===== src/rtl/num_scan_pkg.sv =====
// Shared types and constants for the range-scan controller.
// State encoding, counter width, multiple-slice indices; mul_cnt is built only with NUM_SCAN_HIST_EN.
package num_scan_pkg;

  typedef enum logic [1:0] {
    ST_IDLE = 2'd0,
    ST_SCAN = 2'd1,
    ST_DONE = 2'd2
  } state_t;

  localparam int CNT_W = 5;
  localparam int N_MUL = 5;
  localparam int MUL_W = CNT_W * N_MUL;

  localparam int M2  = 0;
  localparam int M3  = 1;
  localparam int M5  = 2;
  localparam int M7  = 3;
  localparam int M11 = 4;

  function automatic int mul_lsb(input int idx);
    return idx * CNT_W;
  endfunction

endpackage


===== src/rtl/num_scan_ctrl_classify.sv =====
// Combinational 4-bit prime/multiple classifier (zero is in no set).
// Ports: val in 4; is_prime out 1; mul out 5 (x2,x3,x5,x7,x11).
module num_classify
  import num_scan_pkg::*;
(
  input  logic [3:0]       val,
  output logic             is_prime,
  output logic [N_MUL-1:0] mul
);

  always_comb begin
    is_prime = val inside {4'd2, 4'd3, 4'd5, 4'd7, 4'd11, 4'd13};
    mul      = '0;
    mul[M2]  = (val != 4'd0) && !val[0];
    mul[M3]  = val inside {4'd3, 4'd6, 4'd9, 4'd12, 4'd15};
    mul[M5]  = val inside {4'd5, 4'd10, 4'd15};
    mul[M7]  = val inside {4'd7, 4'd14};
    mul[M11] = (val == 4'd11);
  end

endmodule


===== src/rtl/num_scan_ctrl.sv =====
// Range-scan controller: sweeps [lo,hi] through num_classify, accumulating results.
// Ports: clk, reset, start, abort, lo, hi in; busy, done, err, prime_cnt, last_prime,
// last_valid, mul_cnt out. Macro NUM_SCAN_HIST_EN builds the multiple counters.
module num_scan_ctrl
  import num_scan_pkg::*;
(
  input  logic             clk,
  input  logic             reset,
  input  logic             start,
  input  logic             abort,
  input  logic [3:0]       lo,
  input  logic [3:0]       hi,
  output logic             busy,
  output logic             done,
  output logic             err,
  output logic [CNT_W-1:0] prime_cnt,
  output logic [3:0]       last_prime,
  output logic             last_valid,
  output logic [MUL_W-1:0] mul_cnt
);

  state_t           state;
  logic [3:0]       cur;
  logic [3:0]       hi_q;
  logic             is_prime;
  logic [N_MUL-1:0] mul;

  num_classify u_cls (
    .val      (cur),
    .is_prime (is_prime),
    .mul      (mul)
  );

  always_ff @(posedge clk or posedge reset) begin
    if (reset) begin
      state      <= ST_IDLE;
      cur        <= '0;
      hi_q       <= '0;
      busy       <= 1'b0;
      done       <= 1'b0;
      err        <= 1'b0;
      prime_cnt  <= '0;
      last_prime <= '0;
      last_valid <= 1'b0;
    end else begin
      unique case (state)
        ST_IDLE: begin
          if (start) begin
            hi_q       <= hi;
            cur        <= lo;
            prime_cnt  <= '0;
            last_prime <= '0;
            last_valid <= 1'b0;
            if (lo <= hi) begin
              state <= ST_SCAN;
              busy  <= 1'b1;
              err   <= 1'b0;
            end else begin
              state <= ST_DONE;
              done  <= 1'b1;
              err   <= 1'b1;
            end
          end
        end
        ST_SCAN: begin
          // abort drops the current value uncounted
          if (abort) begin
            state <= ST_IDLE;
            busy  <= 1'b0;
          end else begin
            if (is_prime) begin
              prime_cnt  <= prime_cnt + CNT_W'(1);
              last_prime <= cur;
              last_valid <= 1'b1;
            end
            // compare to hi so hi=15 ends without wrap
            if (cur == hi_q) begin
              state <= ST_DONE;
              busy  <= 1'b0;
              done  <= 1'b1;
            end else begin
              cur <= cur + 4'd1;
            end
          end
        end
        ST_DONE: begin
          done  <= 1'b0;
          state <= ST_IDLE;
        end
        default: begin
          state <= ST_IDLE;
          busy  <= 1'b0;
          done  <= 1'b0;
        end
      endcase
    end
  end

`ifdef NUM_SCAN_HIST_EN
  logic             accept;
  logic             eval;
  logic [MUL_W-1:0] mul_q;

  assign accept = (state == ST_IDLE) && start;
  assign eval   = (state == ST_SCAN) && !abort;

  always_ff @(posedge clk or posedge reset) begin
    if (reset) begin
      mul_q <= '0;
    end else if (accept) begin
      mul_q <= '0;
    end else if (eval) begin
      for (int i = 0; i < N_MUL; i++) begin
        if (mul[i]) begin
          mul_q[mul_lsb(i) +: CNT_W] <=
            mul_q[mul_lsb(i) +: CNT_W] + CNT_W'(1);
        end
      end
    end
  end

  assign mul_cnt = mul_q;
`else
  logic unused_mul;

  assign unused_mul = ^mul;
  assign mul_cnt    = '0;
`endif

endmodule


===== config.mk =====
export PLATFORM = ihp-sg13g2
export DESIGN_NAME = num_scan_ctrl
export DESIGN_NICKNAME = d
export VERILOG_FILES = /design/src/rtl/num_scan_pkg.sv /design/src/rtl/num_scan_ctrl_classify.sv /design/src/rtl/num_scan_ctrl.sv
export SDC_FILE = /design/constraint.sdc
export NUM_CORES = 1
export LEC_CHECK = 0
export ABC_AREA = 1
export BUFFER_PORTS_ARGS = -buffer_cell sg13g2_buf_2
export CAP_MARGIN = 20
export CORE_MARGIN = 24
export CORE_UTILIZATION = 50
export CTS_CLUSTER_SIZE = 7
export DETAILED_ROUTE_END_ITERATION = 10
export PLACE_DENSITY = 0.77
export SYNTH_ARGS = -nofsm -noshare
export SYNTH_HDL_FRONTEND = slang
export SYNTH_HIERARCHICAL = 1
export SYNTH_SLANG_ARGS = --single-unit
export TNS_END_PERCENT = 10

===== constraint.sdc =====
create_clock -name clk -period 1.2 [get_ports clk]
set_input_delay 0 -clock clk [delete_from_list [all_inputs] [get_ports clk]]
set_output_delay 0 -clock clk [all_outputs]
set_load 0.005 [all_outputs]

===== ihp-sg13g2_excerpts/config.mk =====
# From ihp-sg13g2/config.mk (excerpt)
# A value set with ?= is a default, which the design's own settings replace.
export DONT_USE_CELLS += \
sg13g2_lgcp_1 \
sg13g2_sighold \
sg13g2_slgcp_1 \
sg13g2_dfrbp_2
export IO_PLACER_V ?= Metal2
export IO_PLACER_H ?= Metal3
export CORE_MARGIN ?= 17.5
export PLACE_DENSITY ?= 0.65
export MIN_ROUTING_LAYER    ?= Metal2
export MAX_ROUTING_LAYER    ?= Metal5

===== ihp-sg13g2_excerpts/tech.lef =====
# From ihp-sg13g2/lef/sg13g2_tech.lef (excerpt)
LAYER Metal1
  TYPE ROUTING ;
  DIRECTION HORIZONTAL ;
  PITCH 0.42 ;
  WIDTH 0.16 ;
END Metal1
LAYER Metal2
  TYPE ROUTING ;
  DIRECTION VERTICAL ;
  PITCH 0.48 ;
  WIDTH 0.20 ;
END Metal2
LAYER Metal3
  TYPE ROUTING ;
  DIRECTION HORIZONTAL ;
  PITCH 0.42 ;
  WIDTH 0.20 ;
END Metal3
LAYER Metal4
  TYPE ROUTING ;
  DIRECTION VERTICAL ;
  PITCH 0.48 ;
  WIDTH 0.20 ;
END Metal4
LAYER Metal5
  TYPE ROUTING ;
  DIRECTION HORIZONTAL ;
  PITCH 0.42 ;
  WIDTH 0.20 ;
END Metal5
# From ihp-sg13g2/lef/sg13g2_stdcell.lef (excerpt)
SITE CoreSite
  CLASS CORE ;
  SIZE 0.48 BY 3.78 ;
END CoreSite

===== ihp-sg13g2_excerpts/setRC.tcl =====
# From ihp-sg13g2/setRC.tcl (excerpt)
# Resistance in kohm and capacitance in pF, per um of wire. Final timing uses extracted values instead.
set_layer_rc -layer Metal2 -resistance 2.53519E-03 -capacitance 1.69121E-04
set_layer_rc -layer Metal3 -resistance 1.54329E-03 -capacitance 1.82832E-04
set_layer_rc -layer Metal4 -resistance 6.31424E-04 -capacitance 1.66454E-04
set_layer_rc -layer Metal5 -resistance 6.84051E-04 -capacitance 8.57431E-05
set_wire_rc -signal -resistance 2.07259E-03 -capacitance 1.73072E-04
set_wire_rc -clock -resistance 2.48603E-03 -capacitance 1.44812E-04

===== ihp-sg13g2_excerpts/cells.lib =====
/* Parts of the Liberty data used for synthesis and timing (excerpt, values as in the source).
   Cells: for some kinds of gate, the type with the most total area after synthesis. Some cells of
   the worst setup path after layout are included. Delay tables are given for some arcs of that
   path, cut to the rows and columns near its slews and loads. Further tables are examples, with
   their first few index points only. Everything else is left out. */
/* ihp-sg13g2/lib/sg13g2_stdcell_typ_1p20V_25C.lib */
library (sg13g2_stdcell_typ_1p20V_25C) {
  delay_model : table_lookup;
  capacitive_load_unit (1,pf);
  leakage_power_unit : "1pW";
  time_unit : "1ns";
  voltage_unit : "1V";
  input_threshold_pct_fall : 50;
  input_threshold_pct_rise : 50;
  nom_temperature : 25;
  nom_voltage : 1.2;
  output_threshold_pct_fall : 50;
  output_threshold_pct_rise : 50;
  slew_lower_threshold_pct_fall : 20;
  slew_lower_threshold_pct_rise : 20;
  slew_upper_threshold_pct_fall : 80;
  slew_upper_threshold_pct_rise : 80;
  operating_conditions (sg13g2_stdcell_typ_1p20V_25C) {
    process : 1;
    temperature : 25;
    voltage : 1.2;
  }
  power_lut_template (POWER_7x7ds1) {
    variable_1 : input_transition_time;
    variable_2 : total_output_net_capacitance;
  }
  lu_table_template (TIMING_DELAY_7x7ds1) {
    variable_1 : input_net_transition;
    variable_2 : total_output_net_capacitance;
  }
  power_lut_template (passive_POWER_7x1ds1) {
    variable_1 : input_transition_time;
  }
  cell (sg13g2_buf_1) {
    area : 7.2576;
    cell_leakage_power : 110.317;
    pin (X) {
      direction : "output";
      function : "A";
      timing () {
        related_pin : "A";
        timing_sense : positive_unate;
        timing_type : combinational;
        cell_rise (TIMING_DELAY_7x7ds1) {
          index_1 ("0.174, 0.3294");
          index_2 ("0.001, 0.0234, 0.039");
          values ( \
            "0.103788, 0.170779, 0.214343", \
            "0.132908, 0.202704, 0.246186" \
          );
        }
      }
    }
    pin (A) {
      direction : "input";
      capacitance : 0.00226339;
    }
  }
  cell (sg13g2_dfrbpq_1) {
    area : 48.9888;
    cell_leakage_power : 510.516;
    pin (Q) {
      direction : "output";
      function : "IQ";
      timing () {
        related_pin : "CLK";
        timing_sense : non_unate;
        timing_type : rising_edge;
        cell_rise (TIMING_DELAY_7x7ds1) {
          index_1 ("0.0186, 0.0966");
          index_2 ("0.0234, 0.039, 0.0648");
          values ( \
            "0.221556, 0.264872, 0.336742", \
            "0.259702, 0.303134, 0.374646" \
          );
        }
      }
    }
    pin (CLK) {
      direction : "input";
      capacitance : 0.00276968;
      internal_power () {
        rise_power (passive_POWER_7x1ds1) {
          index_1 ("0.0186, 0.0966, 0.174");
          values ( \
            "0.0110468, 0.0106605, 0.0106869" \
          );
        }
      }
    }
    pin (D) {
      direction : "input";
      capacitance : 0.00141962;
    }
    pin (RESET_B) {
      direction : "input";
      capacitance : 0.00508666;
    }
    ff (IQ,IQN) {
      clear : "RESET_B'";
      clocked_on : "CLK";
      next_state : "D";
    }
  }
  cell (sg13g2_inv_1) {
    area : 5.4432;
    pin (Y) {
      direction : "output";
      function : "!(A)";
      timing () {
        related_pin : "A";
        timing_sense : negative_unate;
        timing_type : combinational;
        cell_fall (TIMING_DELAY_7x7ds1) {
          index_1 ("0.0186, 0.0966, 0.174");
          index_2 ("0.001, 0.0234");
          values ( \
            "0.0198838, 0.0721482", \
            "0.0396842, 0.11785", \
            "0.0504068, 0.151895" \
          );
        }
      }
    }
    pin (A) {
      direction : "input";
      capacitance : 0.00286745;
    }
  }
  cell (sg13g2_nand2_1) {
    area : 7.2576;
    cell_leakage_power : 81.2456;
    pin (Y) {
      direction : "output";
      function : "!(A*B)";
      internal_power () {
        related_pin : "B";
        rise_power (POWER_7x7ds1) {
          index_1 ("0.0186, 0.0966, 0.174");
          index_2 ("0.001, 0.0234, 0.039");
          values ( \
            "0.00191815, 0.00206323, 0.00203896", \
            "0.00176814, 0.00192937, 0.00193448", \
            "0.00188254, 0.00186873, 0.00190522" \
          );
        }
      }
    }
    pin (A) {
      direction : "input";
      capacitance : 0.00288593;
    }
    pin (B) {
      direction : "input";
      capacitance : 0.00297812;
    }
  }
  cell (sg13g2_nand2_2) {
    area : 10.8864;
    pin (Y) {
      direction : "output";
      function : "!(A*B)";
      timing () {
        related_pin : "A";
        timing_sense : negative_unate;
        timing_type : combinational;
        cell_rise (TIMING_DELAY_7x7ds1) {
          index_1 ("0.0186, 0.0966, 0.174");
          index_2 ("0.001, 0.0468");
          values ( \
            "0.0204448, 0.0866931", \
            "0.0389719, 0.129352", \
            "0.0479238, 0.162963" \
          );
        }
      }
    }
    pin (A) {
      direction : "input";
      capacitance : 0.00559162;
    }
    pin (B) {
      direction : "input";
      capacitance : 0.00571313;
    }
  }
  cell (sg13g2_o21ai_1) {
    area : 9.072;
    cell_leakage_power : 126.64;
    pin (Y) {
      direction : "output";
      function : "!((A1+A2)*B1)";
      timing () {
        related_pin : "A2";
        timing_sense : negative_unate;
        timing_type : combinational;
        cell_rise (TIMING_DELAY_7x7ds1) {
          index_1 ("0.0186, 0.0966");
          index_2 ("0.001, 0.0234, 0.039");
          values ( \
            "0.0584838, 0.216364, 0.323736", \
            "0.0878974, 0.251992, 0.359716" \
          );
        }
      }
    }
    pin (A1) {
      direction : "input";
      capacitance : 0.00337155;
    }
    pin (A2) {
      direction : "input";
      capacitance : 0.0033406;
    }
    pin (B1) {
      direction : "input";
      capacitance : 0.00320963;
    }
  }
}

## The excerpt's cells in the synthesized netlist

Cells by type:

| cell type | count | area (um2) |
|---|---|---|
| dfrbpq_1 | 23 | 1126.7 |
| nand2_1 | 46 | 333.8 |
| buf_1 | 25 | 181.4 |
| o21ai_1 | 14 | 127.0 |
| inv_1 | 23 | 125.2 |
| nand2_2 | 9 | 98.0 |
| types not in the excerpt (16) | 67 | 682.1 |
| total | 207 | 2674.3 |

## Worst setup path after layout, arc by arc

Extracted parasitics: loads include the wires, and delays are computed at the effective capacitance, not at the whole load.

| start of the path | value |
|---|---|
| kind | register to register |
| launch clock arrival | 0.1921 ns |

Arcs:

| cell type | timing arc | edges | input wire delay (ns) | input slew (ns) | load (pF) | arc delay (ns) | output arrival (ns) |
|---|---|---|---|---|---|---|---|
| dfrbpq_1 | CLK to Q | rise to rise | 0.0000 | 0.0445 | 0.0253 | 0.2396 | 0.4317 |
| inv_4 | A to Y | rise to fall | 0.0001 | 0.1086 | 0.0164 | 0.0481 | 0.4798 |
| nand2_2 | A to Y | fall to rise | 0.0001 | 0.0322 | 0.0081 | 0.0345 | 0.5144 |
| nor2_2 | B to Y | rise to fall | 0.0001 | 0.0379 | 0.0059 | 0.0316 | 0.5462 |
| a21oi_1 | B1 to Y | fall to rise | 0.0000 | 0.0258 | 0.0063 | 0.0783 | 0.6246 |
| nand2_1 | B to Y | rise to fall | 0.0001 | 0.0767 | 0.0042 | 0.0682 | 0.6929 |
| o21ai_1 | A2 to Y | fall to rise | 0.0000 | 0.0462 | 0.0174 | 0.1860 | 0.8790 |
| buf_1 | A to X | rise to rise | 0.0002 | 0.2003 | 0.0125 | 0.1432 | 1.0224 |
| inv_1 | A to Y | rise to fall | 0.0002 | 0.0630 | 0.0127 | 0.0662 | 1.0887 |
| o21ai_1 | A2 to Y | fall to rise | 0.0001 | 0.0528 | 0.0022 | 0.0804 | 1.1692 |

| end of the path | value |
|---|---|
| arrival time | 1.1692 ns |
| required time | 1.2650 ns |
| path slack | 0.0959 ns |

==> summary.md <==
| Metric | Value |
|---|---|
| Clock insertion delay at the later pin of the skew report | `0.19 ns` |
| Num CTS Buffers | `5` |
| DRC | `0` |
| Initial antenna violation count | `0` |
| F_max | `a little over 0.9 GHz` |
| PwrDens | `1021 nW/µm²` |
| Die Width | `approximately 120 µm` |
| Die Area | `roughly 14000 µm²` |
| Lkg Pwr | `129.6 nW` |
| Worst-case reg-to-reg path depth | `9` |
| Multi-input gate area | `about 1000 µm²` |
| First-pass GRT wire length | `about 7200 µm` |
| TritonRoute pass-1 iters | `4` |
| Wire length per cell | `approximately 20 µm` |
| Worst Path Arrival | `1.17 ns` |
| Worst path cell trace | `inv_4, nand2_2, nor2_2, a21oi_1, nand2_1, o21ai_1, buf_1, inv_1, o21ai_1` |
| Tapcell count | `0` |
| Syn Area/Cell | `approximately 13 µm²` |
| Worst path max stage delay | `0.24 ns` |
| WL Metal3 | `between 1500 and 2000 µm` |
| Final Critical Period | `~1.1 ns` |
| Largest net degree at the start of global routing | `9` |
| Setup-failing EPs final | `0` |
| Share of cells above drive strength 1 | `0.2174` |
| ANT cells | `0` |
| CP max-delay cell | `dfrbpq_1` |
| Synth warnings | `4` |
| Clock Skew | `between 0.003 and 0.004 ns` |
| CP bufs+invs | `3` |
| CTS max path bufs | `2` |
| Worst setup SP type | `register` |
| Routability congestion estimate | `around 0.52` |
| Clock Tree Root | `buf_4` |
| Reg clk slew, reported paths | `around 0.040 ns` |
| I/O pin cnt | `50` |
| Final Hold Viols | `0` |
| Fillcell total | `between 200 and 300` |
| Hold depth | `2` |
| Most frequent cells in the layout | `nand2_1, tielo, buf_2` |
| Slew headroom | `0.9035` |
| Register area | `between 1000 and 1500 µm²` |
| Worst Path Required | `between 1 and 1.5 ns` |
| CORE AREA | `a little under 5000 µm²` |
| Final WS setup | `roughly 0.096 ns` |
| Post-synthesis instance area | `approximately 2500 µm²` |
| Nets | `between 200 and 250` |
| Slew @ Worst Pin | `between 0.2 and 0.25 ns` |
| Routed Antenna Nets | `0` |
| Dpl ws | `between 0.05 and 0.06 ns` |
| Clk sink count | `23` |
| GRT Residual Overflow | `0` |
| Number of global-route vias before repair | `1185` |
| Max-slew violations | `0` |
| Die Height | `118.9 µm` |
| Max Cap Violations | `0` |
| Cell mode on critical path | `o21ai_1` |
| Post-Route WL | `between 4000 and 5000 µm` |
| Hold WC Path Type | `input pin to register` |
| CP endpoint kind | `register` |
| Via count | `~1100` |
| Cell count after synthesis | `about 190` |
| Most common cell after layout, fill and taps aside | `nand2_1` |
| Post-layout instance area | `2936 µm²` |
| Port-buffer cells | `24` |
| Crit Path Category | `register to register` |
| CTS H-tree lvls | `2` |
| CTS tree | `built` |
| Vias per cell | `just under 5` |
| Period utilization | `0.9201` |
| Max VDD drop | `about 0.015 V` |
| Starting Density | `0.5238` |
| WP depth | `9` |
| Max-fanout violation count | `0` |
| Gr usage total | `0.04722` |
| CP Max Fanout | `4` |
| Wire length on Metal4 | `between 30 and 40 µm` |
| Status | `complete, no violations` |
| Delay-heaviest family, CP | `compound AO/OA/AOI/OAI gates` |
| Starting DRT DRC Count | `55` |
| FP Rows | `18` |
| Cell Area, Placed | `between 2000 and 3000 µm²` |
| Metal2 wire length | `between 2000 and 3000 µm` |
| Final HPWL DP | `around 3800 µm` |
| Area growth syn-to-layout | `16.74%` |
==> report_power, final <==
part           switching (mW)  internal [mW]  total (mW)
clock network           0.165          0.156       0.321
registers               0.170           1.48        1.65
logic                   0.572          0.454        1.03
==> worst register-to-register path: stages (launching register included) <==
cell	delay, ns
dfrbpq_1	0.24
inv_4	0.05
nand2_2	0.03
nor2_2	0.03
a21oi_1	0.08
nand2_1	0.07
o21ai_1	0.19
buf_1	0.14
inv_1	0.07
o21ai_1	0.08
==> worst paths after layout <==
kind / to / startpoint / slack (ns)
worst max-delay path: last_prime[1]$_DFFE_PP0P_ / cur[2]$_DFFE_PP0P_ / 0.1
worst min-delay path: hi_q[1]$_DFFE_PP0P_ / hi[1] / 0.01
worst max register to register: last_prime[1]$_DFFE_PP0P_ / cur[2]$_DFFE_PP0P_ / 0.1
worst min register to register: busy$_DFFE_PP0P_ / busy$_DFFE_PP0P_ / 0.30
max in group asynchronous: cur[3]$_DFFE_PP0P_ / reset / 0.83
min in group asynchronous: last_prime[3]$_DFFE_PP0P_ / reset / 0.06
==> metrics by stage <==
stage               hold WS (ns)  cells  power (mW)   TNS [ns]  utilization
floorplan                 0.1081    212       2.354          0            -
global placement          0.1906    219       2.636          0       0.5782
detailed placement        0.1877    219       2.657          0       0.5782
CTS                     0.001713    227       2.979          0       0.6013
global route            0.001986    230       3.221  -0.003180       0.6115
finish                   0.01127    230       2.998          0       0.6115
==> state kept, by name, indices dropped and copies added (netlist names) <==
signal,count
prime_cnt,5
err,1
done,1
last_valid,1
busy,1
state,2
cur,4
last_prime,4
hi_q,4
==> layout make-up <==
| type | instances | share of cell area |
|---|---|---|
| multi-input cells | 111 | 0.3467 |
| flip-flops and latches | 23 | 0.3857 |
| repair buffers | 38 | 0.1211 |
| tie cells | 25 | 0.06180 |
| clock buffers | 5 | 0.02472 |
| clock inverters | 1 | 0.001854 |
| inverters | 27 | 0.05810 |
==> timing repair <==
item / CTS / global route
endpoints found under the setup margin: 0 / 17
hold buffers: 2 / 2
setup buffers: 0 / 1
endpoints found under the hold margin: 2 / 2
gates resized for setup: 0 / 4
==> metal layers <==
metal	vias to the layer above	track usage	part of all wire
Metal4	0	0	0.0083
Metal1	637	-	-
Metal2	482	0.1230	0.57
Metal5	-	0	0
Metal3	10	0.07198	0.43
Power figures use the tool's default switching activity.
